File: src/rtl/fetch_pc_unit_if.sv
// rtl/fetch_pc_unit_if.sv - I-cache fetch request/response bus between fetch PC unit and I-cache
interface fetch_pc_unit_if #(
  parameter int PC_WIDTH = 32
);
  logic                ic_req_valid;
  logic [PC_WIDTH-1:0] ic_req_addr;
  logic                ic_resp_valid;

  modport master (
    output ic_req_valid,
    output ic_req_addr,
    input  ic_resp_valid
  );

  modport slave (
    input  ic_req_valid,
    input  ic_req_addr,
    output ic_resp_valid
  );
endinterface

File: src/rtl/fetch_pc_unit.sv
// rtl/fetch_pc_unit.sv - fetch PC generator with held redirects; FETCH_PC_STATS_EN enables stat counters
module fetch_pc_unit #(
  parameter int                  PC_WIDTH = 32,
  parameter logic [PC_WIDTH-1:0] RESET_PC = PC_WIDTH'(32'h0040_0000),
  parameter int                  PC_STEP  = 4
) (
  input  logic                clk,
  input  logic                rst_n,
  input  logic                i2i_stall,
  input  logic                i2i_flush,
  input  logic                load_pc_we,
  input  logic [PC_WIDTH-1:0] load_pc_new_pc,
  fetch_pc_unit_if.master     ic,
  output logic [PC_WIDTH-1:0] if_pc,
  output logic [PC_WIDTH-1:0] if_pc_next,
  output logic                redirect_pending,
  output logic                misaligned_redirect,
  output logic [31:0]         stat_fetches,
  output logic [31:0]         stat_redirects,
  output logic [31:0]         stat_stall_cycles
);

  typedef enum logic [1:0] {
    BOOT      = 2'd0,
    RUN       = 2'd1,
    MISS_WAIT = 2'd2
  } state_t;

  state_t              state_q, state_d;
  logic [PC_WIDTH-1:0] pc_q, pc_d;
  logic [PC_WIDTH-1:0] pending_pc_q, pending_pc_d;
  logic                pending_q, pending_d;
  logic                misaligned_q, misaligned_d;
  logic [PC_WIDTH-1:0] target_aligned;

  assign target_aligned = {load_pc_new_pc[PC_WIDTH-1:2], 2'b00};

  always_ff @(posedge clk or negedge rst_n) begin
    if (!rst_n) begin
      state_q      <= BOOT;
      pc_q         <= RESET_PC;
      pending_pc_q <= '0;
      pending_q    <= 1'b0;
      misaligned_q <= 1'b0;
    end else begin
      state_q      <= state_d;
      pc_q         <= pc_d;
      pending_pc_q <= pending_pc_d;
      pending_q    <= pending_d;
      misaligned_q <= misaligned_d;
    end
  end

  always_comb begin
    state_d      = state_q;
    pc_d         = pc_q;
    pending_pc_d = pending_pc_q;
    pending_d    = pending_q;
    misaligned_d = 1'b0;

    case (state_q)
      BOOT:      state_d = RUN;
      RUN:       if (!ic.ic_resp_valid) state_d = MISS_WAIT;
      MISS_WAIT: if (ic.ic_resp_valid) state_d = RUN;
      default:   state_d = BOOT;
    endcase

    // Redirect priority: flush beats everything, a stalled redirect is parked.
    if (i2i_flush) begin
      pending_d = 1'b0;
      state_d   = RUN;
    end else if (load_pc_we && !i2i_stall) begin
      pc_d         = target_aligned;
      pending_d    = 1'b0;
      state_d      = RUN;
      misaligned_d = |load_pc_new_pc[1:0];
    end else if (load_pc_we) begin
      pending_pc_d = target_aligned;
      pending_d    = 1'b1;
      misaligned_d = |load_pc_new_pc[1:0];
    end else if (!i2i_stall && pending_q) begin
      pc_d      = pending_pc_q;
      pending_d = 1'b0;
    end else if (!i2i_stall && ic.ic_resp_valid && state_q != BOOT) begin
      pc_d = pc_q + PC_WIDTH'(PC_STEP);
    end
  end

  assign ic.ic_req_valid     = (state_q != BOOT);
  assign ic.ic_req_addr      = pc_q;
  assign if_pc               = pc_q;
  assign if_pc_next          = pc_q + PC_WIDTH'(PC_STEP);
  assign redirect_pending    = pending_q;
  assign misaligned_redirect = misaligned_q;

`ifdef FETCH_PC_STATS_EN
  logic        fetch_ev;
  logic        redirect_ev;
  logic [31:0] fetches_q, redirects_q, stalls_q;

  assign fetch_ev    = ic.ic_req_valid & ic.ic_resp_valid & ~i2i_stall;
  assign redirect_ev = ~i2i_flush & ~i2i_stall & (load_pc_we | pending_q);

  always_ff @(posedge clk or negedge rst_n) begin
    if (!rst_n) begin
      fetches_q   <= '0;
      redirects_q <= '0;
      stalls_q    <= '0;
    end else begin
      if (fetch_ev && fetches_q != '1)       fetches_q   <= fetches_q + 32'd1;
      if (redirect_ev && redirects_q != '1)  redirects_q <= redirects_q + 32'd1;
      if (i2i_stall && stalls_q != '1)       stalls_q    <= stalls_q + 32'd1;
    end
  end

  assign stat_fetches      = fetches_q;
  assign stat_redirects    = redirects_q;
  assign stat_stall_cycles = stalls_q;
`else
  assign stat_fetches      = '0;
  assign stat_redirects    = '0;
  assign stat_stall_cycles = '0;
`endif

endmodule

File: src/flat_wrapper.sv
// flat-port wrapper written by rule: the top's interface ports become plain ports
module fetch_pc_unit_flat 
#(
  parameter int                  PC_WIDTH = 32,
  parameter logic [PC_WIDTH-1:0] RESET_PC = PC_WIDTH'(32'h0040_0000),
  parameter int                  PC_STEP  = 4
)
  (clk, rst_n, i2i_stall, i2i_flush, load_pc_we, load_pc_new_pc, if_pc, if_pc_next, redirect_pending, misaligned_redirect, stat_fetches, stat_redirects, stat_stall_cycles, ic_ic_req_valid, ic_ic_req_addr, ic_ic_resp_valid);
  fetch_pc_unit_if #(.PC_WIDTH(PC_WIDTH)) ic_i ();
  input  logic clk;
  input  logic rst_n;
  input  logic i2i_stall;
  input  logic i2i_flush;
  input  logic load_pc_we;
  input  logic [PC_WIDTH-1:0] load_pc_new_pc;
  output logic [PC_WIDTH-1:0] if_pc;
  output logic [PC_WIDTH-1:0] if_pc_next;
  output logic redirect_pending;
  output logic misaligned_redirect;
  output logic [31:0] stat_fetches;
  output logic [31:0] stat_redirects;
  output logic [31:0] stat_stall_cycles;
  output wire logic [$bits(ic_i.ic_req_valid)-1:0] ic_ic_req_valid;
  output wire logic [$bits(ic_i.ic_req_addr)-1:0] ic_ic_req_addr;
  input wire logic [$bits(ic_i.ic_resp_valid)-1:0] ic_ic_resp_valid;
  assign ic_ic_req_valid = ic_i.ic_req_valid;
  assign ic_ic_req_addr = ic_i.ic_req_addr;
  assign ic_i.ic_resp_valid = ic_ic_resp_valid;
  fetch_pc_unit #(.PC_WIDTH(PC_WIDTH), .RESET_PC(RESET_PC), .PC_STEP(PC_STEP)) u_core (.clk(clk), .rst_n(rst_n), .i2i_stall(i2i_stall), .i2i_flush(i2i_flush), .load_pc_we(load_pc_we), .load_pc_new_pc(load_pc_new_pc), .ic(ic_i), .if_pc(if_pc), .if_pc_next(if_pc_next), .redirect_pending(redirect_pending), .misaligned_redirect(misaligned_redirect), .stat_fetches(stat_fetches), .stat_redirects(stat_redirects), .stat_stall_cycles(stat_stall_cycles));
endmodule
File: config.mk
export PLATFORM = asap7
export DESIGN_NAME = fetch_pc_unit_flat
export DESIGN_NICKNAME = d
export VERILOG_FILES = /design/src/rtl/fetch_pc_unit_if.sv /design/src/rtl/fetch_pc_unit.sv /design/src/flat_wrapper.sv
export SDC_FILE = /design/constraint.sdc
export NUM_CORES = 1
export LEC_CHECK = 0
export ABC_AREA = 0
export BUFFER_PORTS_ARGS = -buffer_cell BUFx2_ASAP7_75t_R
export CAP_MARGIN = 20
export CORE_AREA = 2 2 14.4 14.6
export CORNER = BC
export CTS_CLUSTER_SIZE = 30
export DETAILED_ROUTE_END_ITERATION = 12
export DIE_AREA = 0 0 16.4 16.6
export GPL_TIMING_DRIVEN = 0
export PLACE_DENSITY = 0.78
export SLEW_MARGIN = 10
export SYNTH_ARGS = -nofsm -noshare
export SYNTH_HDL_FRONTEND = slang
export SYNTH_SLANG_ARGS = --single-unit
File: constraint.sdc
# times in ps, capacitances in fF
create_clock -name clk -period 250 [get_ports clk]
set_clock_uncertainty 5 [all_clocks]
set_input_delay 50 -clock clk [delete_from_list [all_inputs] [get_ports clk]]
set_output_delay 50 -clock clk [all_outputs]
set_load 1 [all_outputs]
==> impl_metrics.json, run 1 <==
{
  "htreeDepth": 3,
  "critPathKind": "register to primary output",
  "multi_input_area_um2": 30.1,
  "cts_sinks": 64,
  "wirelength_um": 2010,
  "fin_ws_ps": -74.9,
  "tns_ps": -1460,
  "crit_fanout": 5,
  "wl_m3_um": 916,
  "syn-cell-area_um2": 67.7,
  "postSynthRegisterBits": 64,
  "nFillCells": 897,
  "numCtsBuffers": 9,
  "fin_crit_sh": 1.30,
  "clk_latency_ps": 47,
  "boundaryPins": 233,
  "start_util": 0.443,
  "die_w_um": 16.4,
  "fin_area_um2": 93.4,
  "whs_path_depth": 2,
  "synth_top_area_cell": "DFFASRHQNx1",
  "num_vias": 5969,
  "rr_startpoint": "u_core.ic.ic_req_addr[5]",
  "clk_pin_slew_ps": 16,
  "drive_gt1_frac": 0.483,
  "hold_buffers": 0,
  "syn_area_per_cell_um2": 0.121,
  "detail_route.first_pass.iterations": 4,
  "endpoint_kind": "primary output",
  "total_power_mw": 1.77,
  "row_count": 46,
  "diodes": 0,
  "power.density_nw_per_um2": 18900,
  "syn2layout_area_growth_pct": 38.0,
  "min_path_type": "input pin to register",
  "status": "finished with violations",
  "violations": "negative setup slack",
  "ir_worst_vdd_v": 0.00396,
  "register_area_um2": 24.3,
  "yosysMostFrequentCell": "BUFx2",
  "ant_nets": 0,
  "track_usage": 0.0885,
  "rrSetupSlack_ps": -19,
  "drc_errors": 0,
  "cts_tree": "done",
  "synthFlopType": "DFFASRHQNx1",
  "cp_data_arrival_time_ps": 270,
  "reg2reg_to": "u_core.ic.ic_req_addr[15]",
  "cp.required_ps": 195,
  "drv_cap": 0,
  "synth-warning-count": 1,
  "fin_util": 0.611,
  "async_flop_share": 1.00,
  "wl_m2_um": 619,
  "drv_slew": 0,
  "avgRoutedWirePerCell_um": 2.03,
  "fmax_ghz": 3.08,
  "synth_area_leaders": "DFFASRHQNx1 (36%), BUFx2 (17%), AO21x1 (7.1%)",
  "io_buffers": 128,
  "die_area_um2": 272,
  "leakage_nw": 53.6,
  "synth_top_area_share": 0.358,
  "clk_path_buf_depth": 2,
  "die_h_um": 16.6,
  "globalRouteOverflowTotal": 0,
  "drtIter0Drc": 182,
  "grt_pass1_vias": 5381,
  "ff2ff_path_depth": 9,
  "nets": 935,
  "critPathLaunchType": "register",
  "crit_end": "if_pc_next[29]",
  "wl_m4_um": 324,
  "worstSetupStartpoint": "u_core.ic.ic_req_addr[5]",
  "dpl_cell_area_um2": 86.9,
  "tightest_slew_ps": 230,
  "rsz0062_at_grt": "yes",
  "setup_viol_count_final": 31,
  "grt_max_degree": 65,
  "hold_viol": 0,
  "dpl.hpwl_um": 1590,
  "timing.hold.ws_ps": 10.3,
  "gp_congestion": 0.547,
  "relSlewSlack": 0.283,
  "design.core.area_um2": 153,
  "synthTopCellsByCount": "BUFx2 (155), DFFASRHQNx1 (64), AO21x1 (55)",
  "cts-root-buf": "BUFx4",
  "min_period_ps": 325,
  "viasPerCell": 6.01,
  "grt_pass1_wl_um": 3020,
  "synth-seq-area-share": 0.358,
  "yosysUniqueCellTypes": 30,
  "synth_cells": 560
}
==> layout make-up <==
cell class | count | share of cell area
plain buffers | 155 | 0.121
clock buffers | 16 | 0.0237
inverters | 49 | 0.0231
multi-input cells | 288 | 0.323
flip-flops and latches | 64 | 0.260
well taps | 92 | 0.0287
tie cells | 166 | 0.0777
repair buffers | 164 | 0.143
==> kinds of logic after synthesis <==
group	count (synthesis)	synth area share
flops	64	0.358
xor+xnor	19	0.0450
fa+ha+maj	1	0.00194
compound gates	135	0.214
other cells	2	0.00129
buf+inv	206	0.202
simple gates	133	0.177
==> power breakdown <==
group / leakage (nW) / switching, mW / internal [mW]
Combinational: 44.2 / 0.367 / 0.506
Clock: 1.87 / 0.139 / 0.224
Sequential: 7.53 / 0.0831 / 0.446
==> critical path, cell delays in order (launching register included) <==
cell         delay (ps)
DFFASRHQNx1          47
OR5x1                40
BUFx3                17
OR4x1                34
OR4x2                41
OAI21x1              13
AND2x2               16
BUFx3                12
==> sequential cells by signal, indices dropped and copies added, names as in the netlist <==
signal	count
u_core.ic.ic_req_addr	30
u_core.pending_pc_q	30
u_core.misaligned_redirect	1
u_core.state_q	2
u_core.redirect_pending	1
==> timing repair <==
item | 4_1_cts | 5_1_grt
pin swaps | 30 | 22
setup buffers | 30 | 9
setup endpoints to repair | 37 | 38
resized for setup | 40 | 6
==> routing by layer <==
metal,vias up,track usage,share of wire
M1,2242,-,-
M2,3001,0.179,0.31
M3,558,0.168,0.45
M4,168,0.0438,0.16
M5,0,0.0440,0.076
M6,0,0,0
M7,-,0,0
==> worst min path at each step <==
| stage | start | endpoint | slack (ps) |
|---|---|---|---|
| finish | load_pc_new_pc[9] | u_core.pending_pc_q[9] | 10 |
| global route | load_pc_new_pc[12] | u_core.pending_pc_q[12] | 8 |
| CTS | load_pc_new_pc[9] | u_core.pending_pc_q[9] | 9 |
| detailed placement | u_core.ic.ic_req_addr[30] | u_core.ic.ic_req_addr[30] | 40 |
| global placement | u_core.ic.ic_req_addr[30] | u_core.ic.ic_req_addr[30] | 40 |
| floorplan | rst_n | u_core.ic.ic_req_addr[22] | 19 |
==> metrics by stage <==
step | cells | setup WS [ps]
floorplan | 724 | -32.8
global placement | 944 | -59.1
detailed placement | 944 | -59.5
CTS | 990 | -76.3
global route | 994 | -81.4
finish | 994 | -74.9
==> placed cells by master, fill, tap and decap left out, types with 18 or more instances in the layout <==
| cell type | instances |
|---|---|
| OA21x2 | 33 |
| XNOR2x2 | 18 |
| INVx1 | 48 |
| BUFx2 | 260 |
| OR3x1 | 24 |
| TIELOx1 | 102 |
| TIEHIx1 | 64 |
| DFFASRHQNx1 | 64 |
| AO21x1 | 55 |
| NAND2x1 | 19 |
| NOR2x1 | 44 |
| BUFx3 | 52 |
Power figures use the tool's default switching activity.
==> run 2, diff against run 1 <==
--- a/config.mk
+++ b/config.mk
@@ -7,7 +7,6 @@
 export LEC_CHECK = 0
 export ABC_AREA = 0
 export BUFFER_PORTS_ARGS = -buffer_cell BUFx2_ASAP7_75t_R
-export CAP_MARGIN = 20
 export CORE_AREA = 2 2 14.4 14.6
 export CORNER = BC
 export CTS_CLUSTER_SIZE = 30
==> constraint.sdc (replaced) <==
# times in ps, capacitances in fF
create_clock -name clk -period 250 [get_ports clk]
set_clock_uncertainty 5 [all_clocks]
set_input_delay 75 -clock clk [delete_from_list [all_inputs] [get_ports clk]]
set_output_delay 75 -clock clk [all_outputs]
set_load 1 [all_outputs]
==> run 2 against run 1 <==
Against the previous run:
- the flow still finishes with violations (negative setup slack)
- power rose by 2.0%
- non-clock buffer count rose by 6
- wire length is 0.40% higher
- via count up 0.10%
- die area stayed put
- first-iteration DRC count fell by 41%
- setup slack got worse by 17 ps
- sequential power hardly changed
==> impl_metrics.json, run 2 (synthesis gave the netlist of run 1 again) <==
{
  "cts_tree": "done",
  "syn2layout_area_growth_pct": 39.0,
  "relSlewSlack": 0.287,
  "drc_errors": 0,
  "hold_viol": 0,
  "fin_area_um2": 94.1,
  "cts_sinks": 64,
  "design.core.area_um2": 153,
  "boundaryPins": 233,
  "cts-root-buf": "BUFx4",
  "setup_viol_count_final": 29,
  "violations": "negative setup slack",
  "min_path_type": "input pin to register",
  "fmax_ghz": 2.92,
  "stdcell_count": 1000,
  "clk_pin_slew_ps": 18,
  "start_util": 0.443,
  "power.density_nw_per_um2": 19100,
  "leakage_nw": 54.2,
  "grt_max_degree": 65,
  "placed_cells": 944,
  "gp_congestion": 0.564,
  "timing.hold.ws_ps": 33.6,
  "ant_nets": 0,
  "die_w_um": 16.4,
  "detail_route.first_pass.iterations": 4,
  "layout_common_cells": "BUFx2 (252), TIELOx1 (102), DFFASRHQNx1 (64), TIEHIx1 (64), BUFx3 (62)",
  "status": "finished with violations",
  "drtIter0Drc": 108,
  "wl_m3_um": 954,
  "htreeDepth": 3,
  "fin_crit_sh": 1.37,
  "dpl.hpwl_um": 1580,
  "grt_pass1_wl_um": 3000,
  "fin_ws_ps": -91.9,
  "grt_pass1_vias": 5336,
  "num_vias": 5975,
  "cp_data_arrival_time_ps": 262,
  "drv_slew": 0,
  "critPathLaunchType": "register",
  "nets": 941,
  "tightest_slew_ps": 228,
  "cp.required_ps": 170,
  "avgRoutedWirePerCell_um": 2.02,
  "die_area_um2": 272,
  "dpl_cell_area_um2": 87.0,
  "numCtsBuffers": 9,
  "die_h_um": 16.6,
  "crit_fanout": 3,
  "endpoint_kind": "primary output",
  "io_buffers": 128,
  "final_common_cell": "BUFx2",
  "clk_latency_ps": 48,
  "drv_cap": 0,
  "globalRouteOverflowTotal": 0,
  "wl_m2_um": 593,
  "min_period_ps": 342,
  "place_ws_ps": -84.0,
  "track_usage": 0.0880,
  "rsz0062_at_grt": "yes",
  "wl_m4_um": 311,
  "diodes": 0,
  "row_count": 46,
  "clk_path_buf_depth": 2,
  "viasPerCell": 5.98,
  "drive_gt1_frac": 0.488,
  "wirelength_um": 2020,
  "critPathKind": "register to primary output",
  "ir_worst_vdd_v": 0.00424
}
==> run 2: cell count changes in the layout (fill, tap and decap cells not counted), moves of 2 or more <==
| cell | before | now |
|---|---|---|
| BUFx2 | 260 | 252 |
| BUFx3 | 52 | 62 |
| BUFx6f | 6 | 9 |
| BUFx8 | 3 | 1 |
| INVx1 | 48 | 46 |
| INVx3 | 0 | 2 |
| INVx4 | 0 | 2 |
==> run 2: per-layer routing <==
metal | vias up | track usage
M1 | 2254 | -
M2 | 3003 | 0.168
M3 | 544 | 0.173
M4 | 170 | 0.0454
M5 | 4 | 0.0453
M6 | 0 | 0
M7 | - | 0
==> run 2: per-stage QoR <==
| step | utilization | TNS (ps) | power, mW |
|---|---|---|---|
| 5_1_grt | 0.615 | -2095 | 1.86 |
| 6_report | 0.615 | -1905 | 1.80 |
| 3_5_place_dp | 0.569 | -1393 | 1.34 |
| 3_3_place_gp | 0.569 | -1427 | 1.34 |
| 2_1_floorplan | - | -559 | 1.08 |
| 4_1_cts | 0.605 | -1921 | 1.76 |
==> run 2: layout make-up <==
cell class	instances	area, µm²
fillers	893	58.8
multi-input cells	288	30.1
flip-flops and latches	64	24.3
repair buffers	169	14.0
plain buffers	156	11.5
tie cells	166	7.26
well taps	92	2.68
inverters	49	2.22
clock buffers	13	1.79
clock inverters	3	0.233
==> run 2: power by group <==
group          leakage [nW]  switching (mW)  internal (mW)
logic                  45.0           0.383          0.551
clock network          1.69           0.150          0.190
registers              7.53          0.0806          0.446
==> run 2: path summary, 6_finish.rpt <==
| path | endpoint | from | slack (ps) | cells after the start |
|---|---|---|---|---|
| worst min register to register | u_core.ic.ic_req_addr[30] | u_core.ic.ic_req_addr[30] | 41 | 1 |
| max in group asynchronous | u_core.ic.ic_req_addr[22] | rst_n | 94 | 1 |
| worst min-delay path | u_core.pending_pc_q[8] | load_pc_new_pc[8] | 34 | 2 |
| min in group asynchronous | u_core.ic.ic_req_addr[25] | rst_n | 64 | 1 |
| worst max register to register | u_core.ic.ic_req_addr[15] | u_core.ic.ic_req_addr[4] | -3 | 9 |
| worst max-delay path | if_pc_next[27] | u_core.ic.ic_req_addr[13] | -92 | 9 |
==> run 2: repair_timing <==
| item | in CTS | in global routing |
|---|---|---|
| gates cloned | 0 | 0 |
| endpoints found under the setup margin | 40 | 33 |
| resized for setup | 40 | 17 |
| hold endpoints to repair | 0 | 0 |
| pin swaps | 24 | 22 |
| hold buffers | 0 | 0 |
| setup buffers | 27 | 15 |
==> run 2: worst max-delay path, stage by stage, from the launching register on <==
cell and delay [ps]:
DFFASRHQNx1 40, BUFx3 16, OR4x1 28, OR3x2 28, BUFx4f 17, OR3x2 27
OR2x2 20, INVx2 8, OA21x2 15, BUFx3 12
